==> config.mk <==
export PLATFORM = ihp-sg13g2
export DESIGN_NAME = registrador_flags
export DESIGN_NICKNAME = d
export VERILOG_FILES = /design/src/rtl/registrador_flags.sv
export SDC_FILE = /design/constraint.sdc
export NUM_CORES = 1
export LEC_CHECK = 0
export ABC_AREA = 1
export BUFFER_PORTS_ARGS = -buffer_cell sg13g2_buf_2
export CAP_MARGIN = 40
export CORE_AREA = 35 35 98 101
export CTS_BUF_LIST = sg13g2_buf_2 sg13g2_buf_4 sg13g2_buf_8
export DETAILED_ROUTE_END_ITERATION = 12
export DIE_AREA = 0 0 133 136
export PLACE_DENSITY_LB_ADDON = 0.12
export SKIP_CTS_REPAIR_TIMING = 1
export SLEW_MARGIN = 10
export SYNTH_ARGS = -nofsm -noshare
export SYNTH_HDL_FRONTEND = slang
export SYNTH_SLANG_ARGS = --single-unit
==> constraint.sdc <==
create_clock -name clock -period 0.8 [get_ports clock]
set_input_delay 0.04 -clock clock [delete_from_list [all_inputs] [get_ports clock]]
set_output_delay 0.04 -clock clock [all_outputs]
set_load 0.02 [all_outputs]
==> src/rtl/registrador_flags.sv <==
// Branch-path flag register: captures ALU status {V,C,N,Z} and presents {gt,lt,V,C,N,Z}.
// Define FLAG_STACK_EN to compile in the save/restore LIFO stack; otherwise the stack ports are inert.
module registrador_flags #(
  parameter int LARGURA      = 16,
  parameter int PROFUNDIDADE = 4
) (
  input  logic               clock,
  input  logic               reset_n,
  input  logic [LARGURA-1:0] resultado,
  input  logic               carry_in,
  input  logic               overflow_in,
  input  logic               atualiza,
  input  logic [3:0]         mascara,
  input  logic               salvar,
  input  logic               restaurar,
  output logic [5:0]         flags,
  output logic               pilha_cheia,
  output logic               pilha_vazia,
  output logic               erro
);

  // Signed-compare bits derived from the stored base only.
  function automatic logic [5:0] derivar_flags(input logic [3:0] b);
    logic lt_v;
    lt_v = b[1] ^ b[3];
    return {(~b[0] & ~lt_v), lt_v, b};
  endfunction

  logic [3:0] base_q;
  logic [3:0] base_d;
  logic [3:0] novo_s;
  logic [3:0] atualizado_s;

  // New status values and the masked merge into the current base.
  always_comb begin
    novo_s = {overflow_in, carry_in, resultado[LARGURA-1], (resultado == {LARGURA{1'b0}})};
    if (atualiza) begin
      atualizado_s = (base_q & ~mascara) | (novo_s & mascara);
    end else begin
      atualizado_s = base_q;
    end
  end

  // Base flag register.
  always_ff @(posedge clock or negedge reset_n) begin
    if (!reset_n) begin
      base_q <= 4'b0000;
    end else begin
      base_q <= base_d;
    end
  end

  assign flags = derivar_flags(base_q);

`ifdef FLAG_STACK_EN
  localparam int CW = $clog2(PROFUNDIDADE + 1);
  localparam int IW = (PROFUNDIDADE > 1) ? $clog2(PROFUNDIDADE) : 1;

  logic [3:0]    pilha_q [PROFUNDIDADE];
  logic [CW-1:0] count_q;
  logic [CW-1:0] count_d;
  logic          erro_q;
  logic          erro_d;
  logic          cheia_s;
  logic          vazia_s;
  logic          push_ok_s;
  logic          pop_ok_s;
  logic          abuso_s;
  logic [IW-1:0] idx_topo_s;
  logic [IW-1:0] idx_push_s;

  // Stack control: a pop overrides the update; misuse is ignored and flagged.
  always_comb begin
    cheia_s    = (count_q == CW'(PROFUNDIDADE));
    vazia_s    = (count_q == {CW{1'b0}});
    push_ok_s  = salvar & ~restaurar & ~cheia_s;
    pop_ok_s   = restaurar & ~salvar & ~vazia_s;
    abuso_s    = (salvar & restaurar) | (salvar & cheia_s) | (restaurar & vazia_s);
    idx_topo_s = IW'(count_q - CW'(1));
    idx_push_s = IW'(count_q);
    base_d     = atualizado_s;
    count_d    = count_q;
    if (pop_ok_s) begin
      base_d  = pilha_q[idx_topo_s];
      count_d = count_q - CW'(1);
    end else if (push_ok_s) begin
      count_d = count_q + CW'(1);
    end else begin
      count_d = count_q;
    end
    erro_d = erro_q | abuso_s;
  end

  // Occupancy counter and sticky error.
  always_ff @(posedge clock or negedge reset_n) begin
    if (!reset_n) begin
      count_q <= {CW{1'b0}};
      erro_q  <= 1'b0;
    end else begin
      count_q <= count_d;
      erro_q  <= erro_d;
    end
  end

  // Stack storage; contents are don't-care after reset.
  always_ff @(posedge clock) begin
    if (push_ok_s) begin
      pilha_q[idx_push_s] <= base_q;
    end else begin
      pilha_q[idx_push_s] <= pilha_q[idx_push_s];
    end
  end

  assign pilha_cheia = cheia_s;
  assign pilha_vazia = vazia_s;
  assign erro        = erro_q;
`else
  logic sinais_unused_s;

  // Without the stack the base follows the masked update only.
  always_comb begin
    base_d = atualizado_s;
  end

  assign sinais_unused_s = salvar ^ restaurar;
  assign pilha_cheia     = 1'b0;
  assign pilha_vazia     = 1'b1;
  assign erro            = 1'b0;
`endif

endmodule

* Word-level counts from Yosys, hierarchy flattened
Cells that the tools add are included.
Word-level totals: output and inout port bits 9, word-level logic and storage cells 10, bits in registers 4
Cells by class: bitwise logic cells 8, reduce and logical (&&, ||, !) cells 1
Operator list (number):
- 16-bit zero test | 1
- 4-bit AND | 2
- 4-bit NOT | 1
- 4-bit OR | 1
- 1-bit NOT | 2
- 1-bit AND | 1
- 1-bit XOR | 1

* Logic depth before layout (Yosys ltp)
Gate-level depths: netlist of run 1.
depth in word-level cells 3, gate-level depth with buffers 6, depth with buffers taken out 6

* Worst setup path after synthesis of run 1
No wires, ideal clock.
path kind register to output, from register base_q[1], to output flags[5], slack 132 ps, data required time 760 ps, arrival 628 ps, path buffers 0, cell stages (with the launch flop) 3, cells stage by stage dfrbpq_1 -> xor2_1 -> nor2_1
On the way: longest elaborated chain between the ends 3
Ends and longest elaborated chain:
- start, declared | RTL line 29 | logic [3:0] base_q;
- start signal, assigned | RTL line 49 | base_q <= base_d;
- 1-bit XOR | RTL line 25 | lt_v = b[1] ^ b[3];
- via flags[4] | RTL line 16 | output logic [5:0] flags,
- 1-bit NOT | RTL line 26 | return {(~b[0] & ~lt_v), lt_v, b};
- 1-bit AND | RTL line 26
- end, declared | RTL line 16
The timed path passes the listed nets, and every way through them passes these cells.

* Worst setup path after layout of run 1
from register base_q[1], to output flags[5]
On the way: longest elaborated chain between the ends 3
Ends and longest elaborated chain (RTL line):
- 1-bit XOR | 25
- 1-bit NOT | 26
- 1-bit AND | 26
Every way passes these cells.

==> results.txt, run 1 <==
Outcome: finished, final reports clean
Synth top area share: 0.408
Worst clock skew: 0 ps
Main combinational cell family by area after synthesis: simple AND/OR/NAND/NOR gates
FMAX: 1.51 GHz
WL Metal2: 631 um
Initial antenna violation count: 0
CP bufs+invs: 1
CP max stage delay: 200 ps
Syn-to-layout area delta: 59.2%
Worst Path Max Fanout: 3
GRT Residual Overflow: 0
Mux cell area share after synthesis: 0.113
Largest Register: base_q
Die Ht: 136 um
# rows: 16
DRT iter0 DRCs: 3
CORE AREA: 3800 um^2
Global-route wire length before repair: 2760 um
Mapped cell area: 481 um^2
Total clock sinks: 4
Xor/xnor cell area share of the yosys netlist: 0.0302
Maximum VDD drop: 1310 uV
Leak: 0.191 uW
Fraction of layout cells with a size suffix above 1: 0.552
Period Utilization, post-route: 0.827
Post-DP HPWL: 1970 um
Critical path's slowest cell: dfrbpq_1
Via-to-Cell Ratio: 4.27
GRT Total Usage: 0.0161
Max Buffers Root-to-Sink: 2
I/O pin count: 36
CTS root buf: buf_2
Die area: 18100 um^2
Max FFs per register: 4
Placed insts: 64
N_diodes: 0
Cell taking the most area after synthesis: dfrbpq_1
CP required: 760 ps
Largest regs: base_q (4)
Final min period: 662 ps
Final wirelength: 2110 um
Top cells by count, synth: nand2_1, nor2_1, dfrbpq_1
Routability Congestion: 0.525
Largest net degree at the start of global routing: 5
Sequential cell area fraction in the yosys report: 0.408
H-Tree Depth: 1
Post-synth cell types: 12
Clk Latency, worst-skew pair: 130 ps
WL Metal4: 0 um
Fin cells: 67
Seq cells post-synth: 4
Synthesis warning total: 1
CP top delay family: flip-flops
Relative max-transition margin: 0.966
Max-fanout violation count: 0
Unrepaired setup endpoints after global routing: no
Cell Chain, Critical Path: xor2_1 -> nor2_1 -> buf_2
Nets: 96
Setup violators final: 0
Largest cells by area after synthesis: dfrbpq_1, nand2_1, nor2_1
DR WL Metal3: 1480 um
Power Dens Cells: 765 nW/um^2
Final Slew Violations: 0
Setup TNS: 0 ps
Simple-gate share of the synthesized area: 0.358
Post-Syn Area per Cell: 13.4 um^2
Critical path arrival: 620 ps
Max Cap Violations: 0
Die X: 133 um
CTS Buf Count: 3
Critical path type: reg -> out
CP startpoint kind: flop
Number of well taps: 0
Worst-Margin Slew: 84.1 ps
Worst hold path type: in -> async
Initial Util: 0.126
IO Port Bufs: 30
Hold Vio Cnt, Final: 0
Residual DRC: 0
CP endpoint kind: output port
Syn Inst Count: 36
Via count: 286
WL/cell: 31.5 um
Routed Antenna Nets: 0
Vias in the first global route: 342
Total iterations of the first detailed-routing run: 2
Fillers: 288
Compound-Gate Fraction of Synth Area: 0
Top_reg_cell synth: dfrbpq_1
CTS tree: built
Reg clk slew, reported paths: 30 ps
-- power by group --
group / switching, uW / internal (uW)
clock network: 47.5 / 73.0
registers: 9.46 / 294
logic: 83.0 / 78.2
-- placed cells by master, fill, tap and decap left out --
master,Yosys,routed
nor2_1,9,9
nand3_1,1,1
inv_2,1,1
mux2_1,3,3
buf_2,0,33
nand2_2,1,1
tielo,1,2
nor2_2,2,2
dfrbpq_1,4,4
xor2_1,1,1
tiehi,1,1
nand2_1,9,9
-- metal layers --
metal,track usage,share of wire,vias up
Metal1,-,-,169
Metal5,0,0,-
Metal3,0.0401,0.70,0
Metal2,0.0218,0.30,117
Metal4,0,0,0
-- logic make-up after synthesis --
group	count (synthesis)
xor+xnor	1
buf+inv	4
flops	4
mux	3
other cells	2
simple gates	22
-- layout make-up --
type / instances / area (um^2) / area share
Clock buffer: 3 / 27.2 / 0.0355
Inverter: 1 / 7.26 / 0.00948
Multi-Input combinational cell: 26 / 241 / 0.315
Sequential cell: 4 / 196 / 0.256
Tie cell: 3 / 21.8 / 0.0284
Timing Repair Buffer: 30 / 272 / 0.355
-- through the flow --
stage          utilization  hold WS (ps)  total power, uW  area (um^2)  setup slack (ps)
6_report             0.201          99.4              586          766               138
5_1_grt              0.201          94.9              616          766              84.0
4_1_cts              0.201           100              594          766               117
3_5_place_dp         0.194           238              470          738               236
3_3_place_gp         0.194           245              471          738               239
2_1_floorplan            -           137              378          488               132
-- worst paths after layout --
kind                            from   endpoint  slack [ps]  depth (start not counted)
min in group clock          carry_in  base_q[2]         100                          2
hold / removal               reset_n  base_q[2]         100                          1
max in group asynchronous    reset_n  base_q[3]         680                          1
hold reg to reg            base_q[2]  base_q[2]         320                          1
setup / recovery           base_q[1]   flags[5]         140                          3
setup reg to reg           base_q[1]  base_q[1]         370                          1
Power figures use the tool's default switching activity.
==> run 2: changes to the inputs <==
Settings changed: ABC_AREA 1 to 0.
==> results.txt, run 2 <==
Outcome: finished, final reports clean (unchanged)
Mapped cell area: 452 um^2 (was 481 um^2)
Final wirelength: 2160 um (was 2110 um)
Most frequent cell after synthesis: nand2_1
CORE AREA: 3800 um^2 (unchanged)
Worst hold path type: in -> async (unchanged)
Main combinational cell family by area after synthesis: simple AND/OR/NAND/NOR gates (unchanged)
CTS root buf: buf_2 (unchanged)
Top_reg_cell synth: dfrbpq_1 (unchanged)
GRT Residual Overflow: 0 (unchanged)
Xor/xnor cell area share of the yosys netlist: 0.0321 (was 0.0302)
Nets: 85 (was 96)
WL/cell: 38.6 um (was 31.5 um)
Beginning of the worst register-to-register path: base_q[3] (was base_q[1])
GRT Total Usage: 0.0170 (was 0.0161)
CTS tree: built (unchanged)
CP startpoint kind: flop (unchanged)
Most frequent cells in the layout: buf_2, nand2_1, nor4_2, dfrbpq_1, mux2_1 (was buf_2, nor2_1, nand2_1)
Number of well taps: 0 (unchanged)
Fin cells: 56 (was 67)
Final WS setup: 137 ps (was 138 ps)
Setup crit start: base_q[1] (unchanged)
Max-fanout violation count: 0 (unchanged)
Post-synth cell types: 11 (was 12)
Total power: 581 uW (was 586 uW)
Syn-to-layout area delta: 63.1% (was 59.2%)
Placed insts: 53 (was 64)
Relative max-transition margin: 0.957 (was 0.966)
Setup TNS: 0 ps (unchanged)
Die Ht: 136 um (unchanged)
Post-DP Area: 709 um^2 (was 738 um^2)
Residual DRC: 0 (unchanged)
# rows: 16 (unchanged)
DRT iter0 DRCs: 6 (was 3)
Seq cells post-synth: 4 (unchanged)
Vias in the first global route: 308 (was 342)
Mux cell area share after synthesis: 0.120 (was 0.113)
Worst Path Max Fanout: 3 (unchanged)
Simple-gate share of the synthesized area: 0.313 (was 0.358)
Total clock sinks: 4 (unchanged)
Synth top area share: 0.434 (was 0.408)
Max FFs per register: 4 (unchanged)
I/O pin count: 36 (unchanged)
Unrepaired setup endpoints after global routing: no (unchanged)
Largest Register: base_q (unchanged)
Die X: 133 um (unchanged)
IO Port Bufs: 30 (unchanged)
Commonest non-fill, non-tap cell in the layout: buf_2 (unchanged)
CP endpoint kind: output port (unchanged)
Cell taking the most area after synthesis: dfrbpq_1 (unchanged)
Max Cap Violations: 0 (unchanged)
Period Utilization, post-route: 0.829 (was 0.827)
Routability Congestion: 0.541 (was 0.525)
DR WL Metal3: 1360 um (was 1480 um)
Final min period: 663 ps (was 662 ps)
Hold Vio Cnt, Final: 0 (unchanged)
Largest net degree at the start of global routing: 5 (unchanged)
Clk Latency, worst-skew pair: 130 ps (about the same)
WL Metal2: 800 um (was 631 um)
Largest cells by area after synthesis: dfrbpq_1, nor4_2, mux2_1 (was dfrbpq_1, nand2_1, nor2_1)
Place WS: 169 ps (was 236 ps)
H-Tree Depth: 1 (unchanged)
Global-route wire length before repair: 2870 um (was 2760 um)
Critical path arrival: 620 ps (about the same)
Routed Antenna Nets: 0 (unchanged)
Design Area, Final: 737 um^2 (was 766 um^2)
N_diodes: 0 (unchanged)
Top cells by count, synth: nand2_1, dfrbpq_1, nor4_2 (was nand2_1, nor2_1, dfrbpq_1)
Setup violators final: 0 (unchanged)
Highest metal used: Metal3 (unchanged)
Syn Inst Count: 25 (was 36)
Reg clk slew, reported paths: 30 ps (about the same)
Synthesis warning total: 1 (unchanged)
Largest regs: base_q (4) (unchanged)
FMAX: 1.51 GHz (about the same)
Power Dens Cells: 789 nW/um^2 (was 765 nW/um^2)
Max Buffers Root-to-Sink: 2 (unchanged)
Via count: 245 (was 286)
Post-Syn Area per Cell: 18.1 um^2 (was 13.4 um^2)
CTS Buf Count: 3 (unchanged)
Sequential cell area fraction in the yosys report: 0.434 (was 0.408)
Initial Util: 0.119 (was 0.126)
Maximum VDD drop: 2330 uV (was 1310 uV)
Worst clock skew: 0 ps (unchanged)
Final Slew Violations: 0 (unchanged)
Die area: 18100 um^2 (unchanged)
Via-to-Cell Ratio: 4.38 (was 4.27)
WL Metal4: 0 um (unchanged)
Initial antenna violation count: 0 (unchanged)
CP required: 760 ps (about the same)
Worst-Margin Slew: 108 ps (was 84.1 ps)
Critical path type: reg -> out (unchanged)
Fraction of layout cells with a size suffix above 1: 0.661 (was 0.552)
Leak: 0.193 uW (was 0.191 uW)
R2R cell count: 1 (unchanged)
Compound-Gate Fraction of Synth Area: 0.0201 (was 0)
Total iterations of the first detailed-routing run: 2 (unchanged)
run 2: cell types whose count changed after synthesis:
cell	delta
nor2_1	-8
nand2_1	-4
nor4_2	+4
nor2_2	-2
inv_2	-1
nand2_2	-1
nand3_1	-1
nand4_1	+1
o21ai_1	+1
run 2: report_power, final:
group / switching [uW] / internal, uW
clock: 47.4 / 73.0
sequential: 9.88 / 294
combinational: 80.4 / 76.2
total: 138 / 443
run 2: final cells by class:
type	instances	area, um^2
Clock buffer	3	27.2
Fill cell	285	3070
Multi-Input combinational cell	16	220
Sequential cell	4	196
Tie cell	3	21.8
Timing Repair Buffer	30	272
run 2: metrics by stage:
stage	util	hold slack (ps)
floorplan	-	137
detailed placement	0.187	238
CTS	0.194	95.5
global route	0.194	93.1
finish	0.194	98.9
global placement	0.187	235
run 2: path summary, 6_finish.rpt:
check / endpoint / slack, ps
max: flags[5] / 140
min: base_q[3] / 100
max reg2reg: base_q[3] / 380
min reg2reg: base_q[0] / 300
max in group asynchronous: base_q[0] / 670
min in group clock: base_q[2] / 100
run 2: per-layer routing:
metal | GRT usage | vias up
Metal2 | 0.0261 | 98
Metal1 | - | 147
Metal3 | 0.0399 | 0
Metal5 | 0 | -
Metal4 | 0 | 0
run 2: logic make-up after synthesis:
group / count (synthesis)
and+or+nand+nor: 11
muxes: 3
DFF: 4
AOI/OAI and AO/OA: 1
other: 2
buffers and inverters: 3
xor gates and xnor gates: 1
run 2: critical path, cell delays in order, from the launching register on:
cell      delay (ps)
dfrbpq_1         190
xor2_1           120
nor2_1            70
buf_2            110
